$ cat config.mk
export PLATFORM = asap7
export DESIGN_NAME = mem_arbiter_flat
export DESIGN_NICKNAME = d
export VERILOG_FILES = /design/src/rtl/mem_arbiter_if.sv /design/src/rtl/mem_arbiter.sv /design/src/flat_wrapper.sv
export SDC_FILE = /design/constraint.sdc
export NUM_CORES = 1
export LEC_CHECK = 0
export BUFFER_PORTS_ARGS = -buffer_cell BUFx2_ASAP7_75t_R
export CORE_MARGIN = 1
export CORE_UTILIZATION = 45
export CORNER = BC
export DETAILED_ROUTE_END_ITERATION = 8
export GPL_TIMING_DRIVEN = 0
export HOLD_SLACK_MARGIN = 15.0
export PLACE_DENSITY = 0.76
export SETUP_SLACK_MARGIN = 5.0
export SLEW_MARGIN = 10
export SYNTH_ARGS = -nofsm -noshare
export SYNTH_HDL_FRONTEND = slang
export SYNTH_SLANG_ARGS = --single-unit
$ cat constraint.sdc
# times in ps, capacitances in fF
create_clock -name clk -period 175 [get_ports clk]
set_clock_uncertainty 15 [all_clocks]
set_input_delay 43.75 -clock clk [delete_from_list [all_inputs] [get_ports clk]]
set_output_delay 43.75 -clock clk [all_outputs]
set_load 10 [all_outputs]
$ cat src/rtl/mem_arbiter_if.sv
// rtl/mem_arbiter_if.sv - fetch, data and memory port bundle for mem_arbiter
interface mem_arbiter_if;
  logic        if_req;
  logic [31:0] if_addr;
  logic        if_kill;
  logic [31:0] if_rdata;
  logic        if_ready;
  logic        dm_req;
  logic        dm_we;
  logic [31:0] dm_addr;
  logic [31:0] dm_wdata;
  logic [31:0] dm_rdata;
  logic        dm_ready;
  logic        mem_en;
  logic        mem_we;
  logic [31:0] mem_addr;
  logic [31:0] mem_wdata;
  logic [31:0] mem_rdata;

  modport master (
    input  if_req, if_addr, if_kill, dm_req, dm_we, dm_addr, dm_wdata, mem_rdata,
    output if_rdata, if_ready, dm_rdata, dm_ready, mem_en, mem_we, mem_addr, mem_wdata
  );

  modport slave (
    output if_req, if_addr, if_kill, dm_req, dm_we, dm_addr, dm_wdata, mem_rdata,
    input  if_rdata, if_ready, dm_rdata, dm_ready, mem_en, mem_we, mem_addr, mem_wdata
  );
endinterface

$ cat src/rtl/mem_arbiter.sv
// rtl/mem_arbiter.sv - fetch/data arbiter onto a single-ported fixed-latency memory
module mem_arbiter #(
  parameter int MEM_LAT      = 2,
  parameter int MAX_DM_BURST = 4
) (
  input  logic         clk,
  input  logic         reset,
  mem_arbiter_if.master bus
);
  localparam logic [1:0] IDLE   = 2'd0;
  localparam logic [1:0] ACCESS = 2'd1;
  localparam logic [1:0] WAIT   = 2'd2;
  localparam logic [1:0] RESP   = 2'd3;
  localparam logic [3:0] LAT    = 4'(MEM_LAT);
  localparam logic [3:0] BURST  = 4'(MAX_DM_BURST);

  logic [1:0]  state;
  logic [3:0]  cnt;
  logic [3:0]  dm_streak;
  logic        owner_dm;
  logic        owner_store;
  logic        killed;
  logic        mem_en, mem_we, if_ready, dm_ready;
  logic [31:0] mem_addr, mem_wdata, if_rdata, dm_rdata;
  logic        any_req, grant_dm, kill_now;

  assign any_req  = bus.dm_req | bus.if_req;
  assign grant_dm = bus.dm_req & ~(bus.if_req & (dm_streak == BURST));
  // A kill only matters while a fetch owns the memory.
  assign kill_now = killed | (~owner_dm & bus.if_kill);

  always_ff @(posedge clk) begin
    if (!reset) begin
      state       <= IDLE;
      cnt         <= 4'd0;
      dm_streak   <= 4'd0;
      owner_dm    <= 1'b0;
      owner_store <= 1'b0;
      killed      <= 1'b0;
      mem_en      <= 1'b0;
      mem_we      <= 1'b0;
      if_ready    <= 1'b0;
      dm_ready    <= 1'b0;
      mem_addr    <= 32'd0;
      mem_wdata   <= 32'd0;
      if_rdata    <= 32'd0;
      dm_rdata    <= 32'd0;
    end else begin
      mem_en   <= 1'b0;
      mem_we   <= 1'b0;
      if_ready <= 1'b0;
      dm_ready <= 1'b0;
      case (state)
        IDLE: begin
          if (any_req) begin
            owner_dm    <= grant_dm;
            owner_store <= grant_dm & bus.dm_we;
            killed      <= 1'b0;
            mem_en      <= 1'b1;
            mem_we      <= grant_dm & bus.dm_we;
            mem_addr    <= grant_dm ? bus.dm_addr : bus.if_addr;
            if (grant_dm) begin
              mem_wdata <= bus.dm_wdata;
              if (!bus.if_req)
                dm_streak <= 4'd0;
              else if (dm_streak < BURST)
                dm_streak <= dm_streak + 4'd1;
            end else begin
              dm_streak <= 4'd0;
            end
            state <= ACCESS;
          end
        end
        ACCESS: begin
          cnt    <= LAT;
          killed <= kill_now;
          state  <= WAIT;
        end
        WAIT: begin
          cnt    <= cnt - 4'd1;
          killed <= kill_now;
          if (cnt == 4'd1) begin
            state <= RESP;
            if (owner_dm) begin
              if (!owner_store)
                dm_rdata <= bus.mem_rdata;
              dm_ready <= 1'b1;
            end else if (!kill_now) begin
              if_rdata <= bus.mem_rdata;
              if_ready <= 1'b1;
            end
          end
        end
        RESP: begin
          state <= IDLE;
        end
        default: state <= IDLE;
      endcase
    end
  end

  assign bus.mem_en    = mem_en;
  assign bus.mem_we    = mem_we;
  assign bus.mem_addr  = mem_addr;
  assign bus.mem_wdata = mem_wdata;
  assign bus.if_ready  = if_ready;
  assign bus.if_rdata  = if_rdata;
  assign bus.dm_ready  = dm_ready;
  assign bus.dm_rdata  = dm_rdata;
endmodule

$ cat src/flat_wrapper.sv
// flat-port wrapper written by rule: the top's interface ports become plain ports
module mem_arbiter_flat 
#(
  parameter int MEM_LAT      = 2,
  parameter int MAX_DM_BURST = 4
)
  (clk, reset, bus_if_req, bus_if_addr, bus_if_kill, bus_dm_req, bus_dm_we, bus_dm_addr, bus_dm_wdata, bus_mem_rdata, bus_if_rdata, bus_if_ready, bus_dm_rdata, bus_dm_ready, bus_mem_en, bus_mem_we, bus_mem_addr, bus_mem_wdata);
  mem_arbiter_if bus_i ();
  input  logic clk;
  input  logic reset;
  input wire logic [$bits(bus_i.if_req)-1:0] bus_if_req;
  input wire logic [$bits(bus_i.if_addr)-1:0] bus_if_addr;
  input wire logic [$bits(bus_i.if_kill)-1:0] bus_if_kill;
  input wire logic [$bits(bus_i.dm_req)-1:0] bus_dm_req;
  input wire logic [$bits(bus_i.dm_we)-1:0] bus_dm_we;
  input wire logic [$bits(bus_i.dm_addr)-1:0] bus_dm_addr;
  input wire logic [$bits(bus_i.dm_wdata)-1:0] bus_dm_wdata;
  input wire logic [$bits(bus_i.mem_rdata)-1:0] bus_mem_rdata;
  output wire logic [$bits(bus_i.if_rdata)-1:0] bus_if_rdata;
  output wire logic [$bits(bus_i.if_ready)-1:0] bus_if_ready;
  output wire logic [$bits(bus_i.dm_rdata)-1:0] bus_dm_rdata;
  output wire logic [$bits(bus_i.dm_ready)-1:0] bus_dm_ready;
  output wire logic [$bits(bus_i.mem_en)-1:0] bus_mem_en;
  output wire logic [$bits(bus_i.mem_we)-1:0] bus_mem_we;
  output wire logic [$bits(bus_i.mem_addr)-1:0] bus_mem_addr;
  output wire logic [$bits(bus_i.mem_wdata)-1:0] bus_mem_wdata;
  assign bus_i.if_req = bus_if_req;
  assign bus_i.if_addr = bus_if_addr;
  assign bus_i.if_kill = bus_if_kill;
  assign bus_i.dm_req = bus_dm_req;
  assign bus_i.dm_we = bus_dm_we;
  assign bus_i.dm_addr = bus_dm_addr;
  assign bus_i.dm_wdata = bus_dm_wdata;
  assign bus_i.mem_rdata = bus_mem_rdata;
  assign bus_if_rdata = bus_i.if_rdata;
  assign bus_if_ready = bus_i.if_ready;
  assign bus_dm_rdata = bus_i.dm_rdata;
  assign bus_dm_ready = bus_i.dm_ready;
  assign bus_mem_en = bus_i.mem_en;
  assign bus_mem_we = bus_i.mem_we;
  assign bus_mem_addr = bus_i.mem_addr;
  assign bus_mem_wdata = bus_i.mem_wdata;
  mem_arbiter #(.MEM_LAT(MEM_LAT), .MAX_DM_BURST(MAX_DM_BURST)) u_core (.clk(clk), .reset(reset), .bus(bus_i));
endmodule
=== Word-level counts from Yosys, hierarchy flattened ===
Index checks and enable logic that the tools add are counted.

* Flip-flop bits (word level): 145
* Bits of input ports: 134
* Output and inout bits: 132
* Word-level logic and storage cells: 66

* Add/sub/neg operators: 2
* Magnitude comparators: 1
* Equal/unequal tests: 8
* Multiplexer cells: 13
* Bitwise operators: 13
* Reductions and logical operators: 15

{| class="wikitable"
|+ Operators with widths
! kind !! count
|-
| $mux 32 || 1
|-
| $mux 4 || 3
|-
| $reduce_and 3->1 || 4
|-
| $pmux 2 s4 || 1
|-
| $pmux 4 s2 || 1
|-
| $reduce_and 2->1 || 4
|-
| $reduce_and 4->1 || 2
|-
| $not 1->1 || 7
|-
| $add 4x1->4 const B || 1
|-
| $and 1x1->1 || 4
|-
| $eq 2x2->1 const B || 2
|-
| $eq 4x1->1 const B || 1
|-
| $eq 4x3->1 const B || 1
|-
| $lt 4x3->1 const B || 1
|-
| $mux 1 || 4
|-
| $mux 2 || 2
|-
| $ne 2x1->1 const B || 2
|-
| $reduce_bool 2->1 || 2
|-
| $reduce_or 4->1 || 1
|-
| $sub 4x1->4 const B || 1
|-
| $ne 3x3->1 const B || 1
|-
| $eq 2x1->1 const B || 1
|-
| $logic_not 2->1 || 1
|-
| $or 1x1->1 || 2
|-
| other kinds (2) || 2
|}

=== Depth between registers and ports, before layout ===
Gate-level depths: netlist of the first run.

* Word-level depth: 6
* Mapped depth: 7
* Mapped depth without buffers: 4

=== Worst setup path before layout of the first run ===
No wires, ideal clock.

* Kind: flip-flop to flip-flop
* Start point: register u_core.cnt[1]
* End point: register u_core.if_rdata[23] (netlist: u_core.bus.if_rdata[23])
* Setup time: 15.2 ps
* Arrival: 164.7 ps
* Required time: 144.8 ps
* Slack: -19.9 ps
* Stages on the path, launching flop included: 6
* Path buffers: 1
* Period minus slack after synthesis: 194.9 ps
* Path through: DFFHQNx1 -> AND3x1 -> AND4x2 -> BUFx2 -> AO21x1 -> OA211x2

* Longest elaborated chain between the ends: 2

{| class="wikitable"
|+ Ends and longest elaborated chain
! element !! RTL line !! text
|-
| start: declaration || mem_arbiter.sv:18 || <nowiki>logic [3:0] cnt;</nowiki>
|-
| start signal: assignment || mem_arbiter.sv:80 || <nowiki>cnt <= cnt - 4'd1;</nowiki>
|-
| $eq 4x1->1 || mem_arbiter.sv:82 || <nowiki>if (cnt == 4'd1) begin</nowiki>
|-
| $reduce_and 4->1 (no source line) || n/a ||
|-
| end signal: assignment || mem_arbiter.sv:89 || <nowiki>if_rdata <= bus.mem_rdata;</nowiki>
|-
| end: declaration || mem_arbiter.sv:24 || <nowiki>logic [31:0] mem_addr, mem_wdata, if_rdata, dm_rdata;</nowiki>
|}

No other way between the ends.
A chain may end at the register's enable or synchronous reset.

=== Worst setup path in the final report of the first run ===
* Start point: register u_core.state[1]
* End point: register u_core.mem_addr[15] (netlist: u_core.bus.mem_addr[15])

* Longest elaborated chain between the ends: 2

{| class="wikitable"
|+ Ends and longest elaborated chain
! element !! RTL line !! text
|-
| start: declaration || mem_arbiter.sv:17 || <nowiki>logic [1:0] state;</nowiki>
|-
| start signal: assignment || mem_arbiter.sv:34 || <nowiki>state <= IDLE;</nowiki>
|-
| start signal: assignment || mem_arbiter.sv:71 || <nowiki>state <= ACCESS;</nowiki>
|-
| start signal: assignment || mem_arbiter.sv:77 || <nowiki>state <= WAIT;</nowiki>
|-
| $logic_not 2->1 || mem_arbiter.sv:53 || <nowiki>case (state)</nowiki>
|-
| $reduce_and 2->1 (no source line) || n/a ||
|-
| end signal: assignment || mem_arbiter.sv:61 || <nowiki>mem_addr <= grant_dm ? bus.dm_addr : bus.if_addr;</nowiki>
|-
| end: declaration || mem_arbiter.sv:24 ||
|}

No other way between the ends.

==> results of run 1 <==
## power groups by stage
| stage | clock network, uW | registers (uW) | logic, uW |
|---|---|---|---|
| finish | 1360 | 1460 | 1620 |
| floorplan | 0 | 1480 | 861 |
| CTS | 1360 | 1450 | 1490 |
| detailed placement | 0 | 1480 | 1090 |
| global route | 1390 | 1460 | 1650 |
| global placement | 0 | 1480 | 1090 |
## worst min path at each step
stage / start / to / slack (ps) / cells after the start
global placement: u_core.dm_streak[3] / u_core.dm_streak[3] / 29 / 1
global route: bus_if_addr[29] / u_core.bus.mem_addr[29] / 14 / 5
floorplan: u_core.dm_streak[3] / u_core.dm_streak[3] / 26 / 1
detailed placement: u_core.dm_streak[3] / u_core.dm_streak[3] / 29 / 1
CTS: bus_dm_addr[10] / u_core.bus.mem_addr[10] / 5 / 4
finish: bus_dm_addr[28] / u_core.bus.mem_addr[28] / 17 / 5
## flip-flops by register name, indices dropped and copies added (netlist names)
| name | count |
|---|---|
| u_core.dm_streak | 4 |
| u_core.owner_dm | 1 |
| u_core.bus.dm_rdata | 32 |
| u_core.bus.mem_we | 1 |
| u_core.bus.mem_en | 1 |
| u_core.owner_store | 1 |
| u_core.bus.mem_wdata | 32 |
| u_core.cnt | 4 |
| u_core.bus.mem_addr | 32 |
| u_core.killed | 1 |
| u_core.bus.if_ready | 1 |
| u_core.bus.dm_ready | 1 |
| u_core.state | 2 |
| u_core.bus.if_rdata | 32 |
## routing by layer
metal  track usage  vias to the layer above
M5          0.0500                        2
M1               -                     4029
M7               0                        -
M2           0.288                     5674
M4          0.0498                      231
M6               0                        0
M3           0.314                     1070
## timing repair
item,in CTS,in global routing
setup buffers,52,45
gates resized for setup,485,98
endpoints found under the setup margin,270,272
pin swaps,36,46
cloned,19,4
hold buffers,252,28
endpoints found under the hold margin,132,24
## area by class of cell
class | instances | area (um^2) | share of cell area
multi-input combinational | 421 | 43.6 | 0.252
tap | 108 | 3.15 | 0.0182
sequential | 145 | 42.3 | 0.245
inverter | 145 | 7.77 | 0.0449
clock inverter | 12 | 2.36 | 0.0137
timing repair buffer | 659 | 61.1 | 0.353
buffer | 73 | 8.34 | 0.0482
clock buffer | 20 | 4.27 | 0.0247
## critical path, delay by kind of cell (launching register included)
family / cells / cell delay, ps
buf+inv: 4 / 67
simple gates: 1 / 15
flops: 1 / 39
compound gates: 3 / 52
## logic make-up after synthesis
group / count (synthesis)
AO/OA/AOI/OAI: 279
buffers and inverters: 218
flip-flops: 145
AND/OR/NAND/NOR: 136
XOR/XNOR: 2
## metrics by stage
| stage | total power [uW] | area (um^2) | setup slack [ps] | hold WS, ps | setup TNS (ps) |
|---|---|---|---|---|---|
| global route | 4510 | 173 | -26.6 | 14.1 | -4917 |
| global placement | 2570 | 121 | -37.3 | 28.6 | -3495 |
| CTS | 4290 | 165 | -19.0 | 5.18 | -3629 |
| detailed placement | 2580 | 121 | -37.4 | 29.0 | -3477 |
| finish | 4440 | 173 | -22.7 | 16.7 | -3863 |
| floorplan | 2340 | 98.4 | -18.1 | 26.4 | -1595 |
## placed cells by master (no fill, tap or decap), types with 3 or more instances in the layout
cell	count
AND2x2	39
AND3x1	6
AND4x1	6
AO21x1	65
BUFx10	16
BUFx12f	4
BUFx2	446
BUFx3	87
BUFx4f	5
BUFx6f	190
CKINVDCx5p33	3
DFFHQNx1	141
DFFHQNx2	4
INVx1	49
INVx2	95
INVx3	3
OA211x2	99
OA21x2	106
OR3x1	36
OR4x1	33
==> metrics.txt, run 1 <==
Slowest-stage cell, CP DFFHQNx1; Mapped Cells 780; CTS Buf Count 17; FF-to-FF End u_core.bus.mem_addr[15]; Psw between 1000 and 1500 uW; synth warn 1; RePlAce Congestion ~0.57; worst vdd ir about 11,000 uV; failing checks setup timing; share of layout cells above drive strength 1 0.763; xor/xnor share of the synthesized area 0.00331; full die area approximately 280 um^2; sequential fraction of the synthesis area 0.437; DR WL M3 1950 um; Leakage ~0.13 uW; Synth area leader DFFHQNx1; synthesized cell area between 90 and 100 um^2; max-slew violation count 0; H-tree depth 4; Reg power frac 0.329; Vias 11,006; clock latency on the worst-skew pair slightly above 60 ps; final hold violation count 0; top cells by count, synth 145 x DFFHQNx1, 142 x INVx1, 106 x OA21x2, 99 x OA211x2, 65 x AO21x1; switch share 0.328; Remaining DRCs 0; ys async rst share 0; post-synth cell types 32; cell with the most instances after synthesis DFFHQNx1; end point of the critical path u_core.bus.mem_addr[15]; CP arrival about 240 ps; remaining global-route overflow 0; Setup crit start u_core.state[1]; GRT Overall Usage 0.145; Finished Layout Cells between 1,500 and 2,000; Core Util, Final 0.811; Sink Count ~150; Iter 0 DRT Violations ~150; wire per inst approximately 2.4 um; Fillers 721; adder-cell share of the synthesized area 0; largest family of logic cells by synthesized area compound AO/OA/AOI/OAI gates; post-synthesis simple-gate area fraction 0.133; RSZ-0062 raised after global routing true; worst min-delay path category primary input to flop; Net Count, Synth 914; core area approximately 210 um^2; final worst slack -22.7 ps; ANT nets after route 0; Synth top area share 0.437; Root Driver BUFx4; ant diodes 0; FF-to-FF Start u_core.state[1]; complex-gate fraction of the synthesized area 0.303; routed wire length between 3000 and 4000 um; fin crit period between 150 and 200 ps; highest metal used M6; first-pass GRT wire length just over 5000 um; row cnt 54; syn avg cell area 0.124 um^2; largest net degree at the start of global routing 17; status complete, but fails checks; vias per cell between 6 and 7; endpoints failing setup 268; final worst-path cycle share 1.13; cell-internal power 2980 uW; area growth from synthesis to layout 78.6%; maximum clock rate 5.06 GHz; FF-to-FF setup slack -23 ps; CP peak stage delay about 40 ps; logic gate share of total power 0.365; most used cell, CP BUFx6f; Ports between 200 and 300; ranking of synthesized cells by area DFFHQNx1 44%, OA211x2 12%, OA21x2 11%; FF-to-FF path depth 8; crit-path cells BUFx6f > AND2x4 > OAI21x1 > BUFx6f > BUFx6f > BUFx3 > AO21x1 > OA21x2; Slew @ Worst Pin approximately 48 ps; Final HPWL DP about 1900 um; placed insts roughly 1,200; M4 wire len roughly 450 um; clk buf depth 2; MaxCap Viol Count 0; Setup crit end kind flop; CP Launch Type flop; Top FF cell, synth DFFHQNx1; WP data required 218 ps; Clock Power Share 0.306; vias in the first global route between 10,000 and 15,000; Slew headroom 0.850; WL M2 about 1100 um; Initial Utilization 0.454; Die X roughly 17 um; PD cells ~26,000 nW/um^2; fin nets roughly 1,600; CTS tree built; CP Class flop to flop; chip height 16.7 um; First-pass DRT Iterations 4; clock-pin slew on the worst setup and hold paths around 15 ps; Crit Path Max Fanout 10; port buffer count approximately 260; Synth Register Bits about 150
(Power assumes the default switching activity.)
==> inputs of run 2 (changes only) <==
- CTS_BUF_LIST: unset -> BUFx8_ASAP7_75t_R
- RECOVER_POWER: unset -> 100
==> run 2 against run 1 <==
Compared with the run above: the run still ends with setup timing unresolved; combinational power shrank 8%; total power down 9.2%; design area decreased by 7.4%; register-to-register slack about the same; sequential cell count did not move; sequential share of layout area up 1.9 points; critical path type unchanged; critical endpoint is now u_core.bus.if_rdata[10].
==> metrics.txt, run 2 (same netlist as run 1, synthesis figures left out) <==
status complete, but fails checks; failing checks setup timing; Leakage 0.125 uW (-5.7%); core area 213 um^2 (unchanged); FF-to-FF path depth 5 (-3); Hold Path Sink u_core.bus.mem_wdata[31]; hold path startpoint bus_dm_wdata[31]; wire per inst 2.28 um (-3.0%); First-pass DRT Iterations 4 (unchanged); CP Launch Type flop; chip height 16.7 um (unchanged); PD cells 25,100 nW/um^2 (-1.9%); Sink Count 145 (unchanged); remaining global-route overflow 0 (unchanged); Ports 266 (unchanged); Setup crit end kind flop; GRT Overall Usage 0.132 (-0.0132); Slew headroom 0.815 (-0.0358); CTS Buf Count 17 (unchanged); clock-pin slew on the worst setup and hold paths 15 ps (about the same); full die area 278 um^2 (unchanged); ant diodes 0 (unchanged); worst vdd ir 9560 uV (-16%); FF-to-FF Start u_core.cnt[3]; Worst Hold Slack 16.3 ps (-0.372 ps); CTS tree built; final worst-path cycle share 1.13 (about the same); maximum clock rate 5.05 GHz (about the same); RePlAce Congestion 0.573 (unchanged); area growth from synthesis to layout 65.4%; endpoints failing setup 154 (-43%); routed wire length 3260 um (-13%); Remaining DRCs 0 (unchanged); fin nets 1,439 (-9.8%); Die X 16.7 um (unchanged); H-tree depth 4 (unchanged); Slew @ Worst Pin 59.4 ps (+11.4 ps); WP data required 206 ps (-11 ps); DP Area 121 um^2 (unchanged); row cnt 54 (unchanged); clk buf depth 2 (unchanged); placed insts 1,152 (unchanged); share of layout cells above drive strength 1 0.729 (-0.0336); clock latency on the worst-skew pair 49 ps (-14 ps); most frequent cells in the layout 293 x BUFx2, 189 x BUFx6f, 141 x DFFHQNx1; RSZ-0062 raised after global routing true; vias in the first global route 9,198 (-8.7%); vias per cell 6.97 (+0.28%); worst min-delay path category primary input to flop; fin crit period 198 ps (+0.187 ps); Finished Layout Cells 1,426 (-9.9%); final worst slack -22.9 ps (-0.187 ps); Crit Path Max Fanout 7 (-3); Hold Crit Depth 3 (-2); final hold violation count 0 (unchanged); Vias 9,942 (-9.7%); Initial Utilization 0.454 (unchanged); port buffer count 264 (unchanged); CP Class flop to flop; FF-to-FF setup slack -23 ps (about the same); Final Cell Area 160 um^2 (-7.4%); largest net degree at the start of global routing 17 (unchanged); CP arrival 229 ps (-11 ps); MaxCap Viol Count 0 (unchanged); ANT nets after route 0 (unchanged); first-pass GRT wire length 4720 um (-9.0%); Final HPWL DP 1870 um (unchanged); Iter 0 DRT Violations 155 (+1.3%); FF-to-FF End u_core.bus.if_rdata[10]; max-slew violation count 0 (unchanged); Root Driver BUFx8; most common cell after layout, fill and taps aside BUFx2
run 2: cell count changes in the layout (fill, tap and decap cells not counted), sizes merged:
cell	before	now
AND3	9	8
BUF	752	592
INV	152	155
OAI21	2	3
run 2: final cells by class:
type	count	area, um^2
inverter	145	7.68
buffer	70	8.02
sequential	145	42.3
clock buffer	17	2.97
multi-input combinational	421	43.7
fill	861	53.1
tap	108	3.15
clock inverter	15	2.57
timing repair buffer	505	49.8
run 2: timing repair:
item	4_1_cts	5_1_grt
setup buffers	51	40
gates resized for setup	510	74
gates cloned	23	7
hold endpoints to repair	90	9
hold buffers	116	9
pin swaps	77	62
setup endpoints to repair	270	270
run 2: worst max-delay path, stage by stage (launching register included):
cell and delay [ps]:
DFFHQNx1 46, AND3x1 26, AND4x2 42, NAND2x2 18, BUFx3 21, OA211x2 22
run 2: per-layer routing:
layer | routed length [um] | global-route usage | share of wire
M2 | 1050 | 0.265 | 0.32
M3 | 1630 | 0.273 | 0.50
M4 | 396 | 0.0530 | 0.12
M5 | 183 | 0.0498 | 0.056
M6 | 0 | 0 | 0
M7 | 0 | 0 | 0
run 2: worst max path at each step:
stage | start | to | slack (ps)
floorplan | u_core.cnt[1] | u_core.bus.dm_rdata[0] | -18
global placement | bus_if_req | u_core.bus.mem_wdata[27] | -37
detailed placement | bus_if_req | u_core.bus.mem_wdata[13] | -37
CTS | u_core.cnt[2] | u_core.bus.dm_rdata[23] | -18
global route | u_core.cnt[3] | u_core.bus.if_rdata[23] | -25
finish | u_core.cnt[3] | u_core.bus.if_rdata[10] | -23
run 2: per-stage QoR:
| stage | total power [uW] | utilization | worst slack (ps) | TNS, ps |
|---|---|---|---|---|
| 3_3_place_gp | 2570 | 0.566 | -37.3 | -3495 |
| 2_1_floorplan | 2340 | - | -18.1 | -1595 |
| 4_1_cts | 3960 | 0.725 | -17.7 | -1566 |
| 3_5_place_dp | 2580 | 0.566 | -37.4 | -3477 |
| 6_report | 4030 | 0.751 | -22.9 | -2238 |
| 5_1_grt | 4110 | 0.751 | -24.8 | -2899 |
run 2: where the power goes:
part	leakage (uW)	internal (uW)	total, uW	switching [uW]
registers	0.0238	1400	1450	50.0
clock network	0.00379	504	1090	581
logic	0.0977	739	1490	750
==> inputs of run 3 (changes only) <==
- PLACE_DENSITY: 0.76 -> 0.73
- clock period: 175 -> 250 ps (I/O delays scaled with it)
==> run 3 against run 2 <==
Compared with the run above: sequential share of layout area is 7.5 points higher; first-iteration DRC count is 8.4% lower; utilization is 17 points lower; clock power is 30% lower; non-clock buffer count is 237 lower; combinational power is 50% lower; maximum frequency is 11% lower; via count is 18% lower; sequential cell count stayed put; design area is 22% lower; sequential power is 30% lower; cell count is 17% lower; the flow now finishes without violations.
==> metrics.txt, run 3 (same netlist as run 1, synthesis figures left out) <==
status completed; MaxCap Viol Count 0 (unchanged); Slew @ Worst Pin 66.5 ps (+7.10 ps); WL M2 931 um (-12%); maximum clock rate 4.51 GHz (-11%); endpoints failing setup 0 (-100%); Post-CTS Resized 0 (-100%); first-pass GRT wire length 3780 um (-20%); Initial Utilization 0.454 (unchanged); pre-CTS setup slack 15.8 ps (+53.2 ps); clock latency on the worst-skew pair 48 ps (about the same); crit-path cells BUFx2 > INVx1 > AND4x1 > NAND2x1 > BUFx2 > OA211x2; CP peak stage delay 45 ps (about the same); row cnt 54 (unchanged); Leakage 0.0812 uW (-35%); total power 2510 uW (-38%); Final HPWL DP 1850 um (-1.1%); PD cells 20,200 nW/um^2 (-20%); GRT Overall Usage 0.105 (-0.0264); largest net degree at the start of global routing 17 (unchanged); Iter 0 DRT Violations 142 (-8.4%); area occupied by multi-input gates 42.3 um^2 (-3.3%); most frequent cells in the layout 333 x BUFx2, 145 x INVx1, 145 x DFFHQNx1; Post-CTS Hold Buffers 1 (-99%); Slowest-stage cell, CP AND4x1; Core Util, Final 0.583 (-0.168); Buf/Inv on CP 3 (+2); share of layout cells above drive strength 1 0.575 (-0.154); Fillers 1,195 (+39%); CP Class flop to flop; logic gate share of total power 0.297 (-0.073); DR WL M3 1030 um (-36%); M4 wire len 370 um (-6.6%); Ports 266 (unchanged); worst vdd ir 5310 uV (-44%); Reg power frac 0.401 (+0.040); area growth from synthesis to layout 28.5%; remaining global-route overflow 0 (unchanged); RSZ-0062 raised after global routing false; WP data required 281 ps (+75 ps); clock-pin slew on the worst setup and hold paths 15 ps (about the same); ant diodes 0 (unchanged); Slew headroom 0.792 (-0.0222); CP Launch Type flop; ANT nets after route 0 (unchanged); Remaining DRCs 0 (unchanged); core area 213 um^2 (unchanged); Psw 877 uW (-36%); max-slew violation count 0 (unchanged); CP arrival 253 ps (+24 ps); Setup crit end kind flop; Root Driver BUFx8; clk buf depth 2 (unchanged); full die area 278 um^2 (unchanged); routed wire length 2450 um (-25%); Post-CTS Setup Inserts 0 (-100%); RePlAce Congestion 0.550 (-4.0%); fin crit period 222 ps (+24.0 ps); worst min-delay path category primary input to flop; Setup TNS Final 0 ps (+2238 ps); Crit Path Max Fanout 10 (+3); First-pass DRT Iterations 4 (unchanged); CTS tree built; wire per inst 2.06 um (-9.6%); H-tree depth 4 (unchanged); most used cell, CP BUFx2; final worst slack 28.1 ps (+51.0 ps); fin nets 1,198 (-17%); CTS Buf Count 17 (unchanged); cell-internal power 1640 uW (-38%); vias per cell 6.90 (-0.97%); chip height 16.7 um (unchanged); port buffer count 264 (unchanged); Sink Count 145 (unchanged); crit-path leading delay family buffers and inverters; Die X 16.7 um (unchanged); final hold violation count 0 (unchanged); placed insts 1,152 (unchanged); final worst-path cycle share 0.888 (-0.243); Finished Layout Cells 1,185 (-17%); Vias 8,182 (-18%); vias in the first global route 7,563 (-18%); Reg area 42.3 um^2 (-0.14%); most common cell after layout, fill and taps aside BUFx2; Clock Power Share 0.301 (+0.032); switch share 0.349 (+0.00636)
-- run 3: area by class of cell --
cell class / count / share of cell area
Buffer: 73 / 0.0443
Clock buffer: 17 / 0.0239
Clock inverter: 15 / 0.0209
Inverter: 145 / 0.0513
Multi-Input combinational cell: 417 / 0.339
Sequential cell: 145 / 0.340
Tap cell: 108 / 0.0253
Timing Repair Buffer: 265 / 0.155
-- run 3: worst paths after layout --
check | slack [ps] | to | startpoint | cells after the start
hold / removal | 19 | u_core.bus.if_rdata[16] | bus_mem_rdata[16] | 2
setup reg to reg | 28 | u_core.bus.if_rdata[18] | u_core.state[1] | 6
setup / recovery | 28 | u_core.bus.if_rdata[18] | u_core.state[1] | 6
hold reg to reg | 29 | u_core.dm_streak[3] | u_core.dm_streak[3] | 1
-- run 3: per-layer routing --
layer  vias up  global-route usage  share of wire
M7           -                   0              0
M6           0                   0              0
M5           0              0.0360          0.046
M4         148              0.0645           0.15
M3         638               0.184           0.42
M2        4176               0.237           0.38
M1        3220                   -              -
-- run 3: stage by stage --
step | area, um^2 | hold WS [ps]
5_1_grt | 124 | 15.7
2_1_floorplan | 96.8 | 26.4
4_1_cts | 125 | 17.7
3_5_place_dp | 119 | 29.2
3_3_place_gp | 119 | 28.5
6_report | 124 | 19.1
-- run 3: power groups by stage --
stage	Combinational [uW]	Sequential (uW)	Clock [uW]
6_report	747	1010	758
5_1_grt	773	1010	790
4_1_cts	752	1010	762
3_5_place_dp	750	1040	0
3_3_place_gp	749	1040	0
2_1_floorplan	587	1040	0
-- run 3: worst register-to-register path: cells and delay by family, from the launching register on --
family	cells	stage delay, ps
AO/OA/AOI/OAI	1	29
buffers and inverters	3	77
flip-flops	1	34
AND/OR/NAND/NOR	2	65
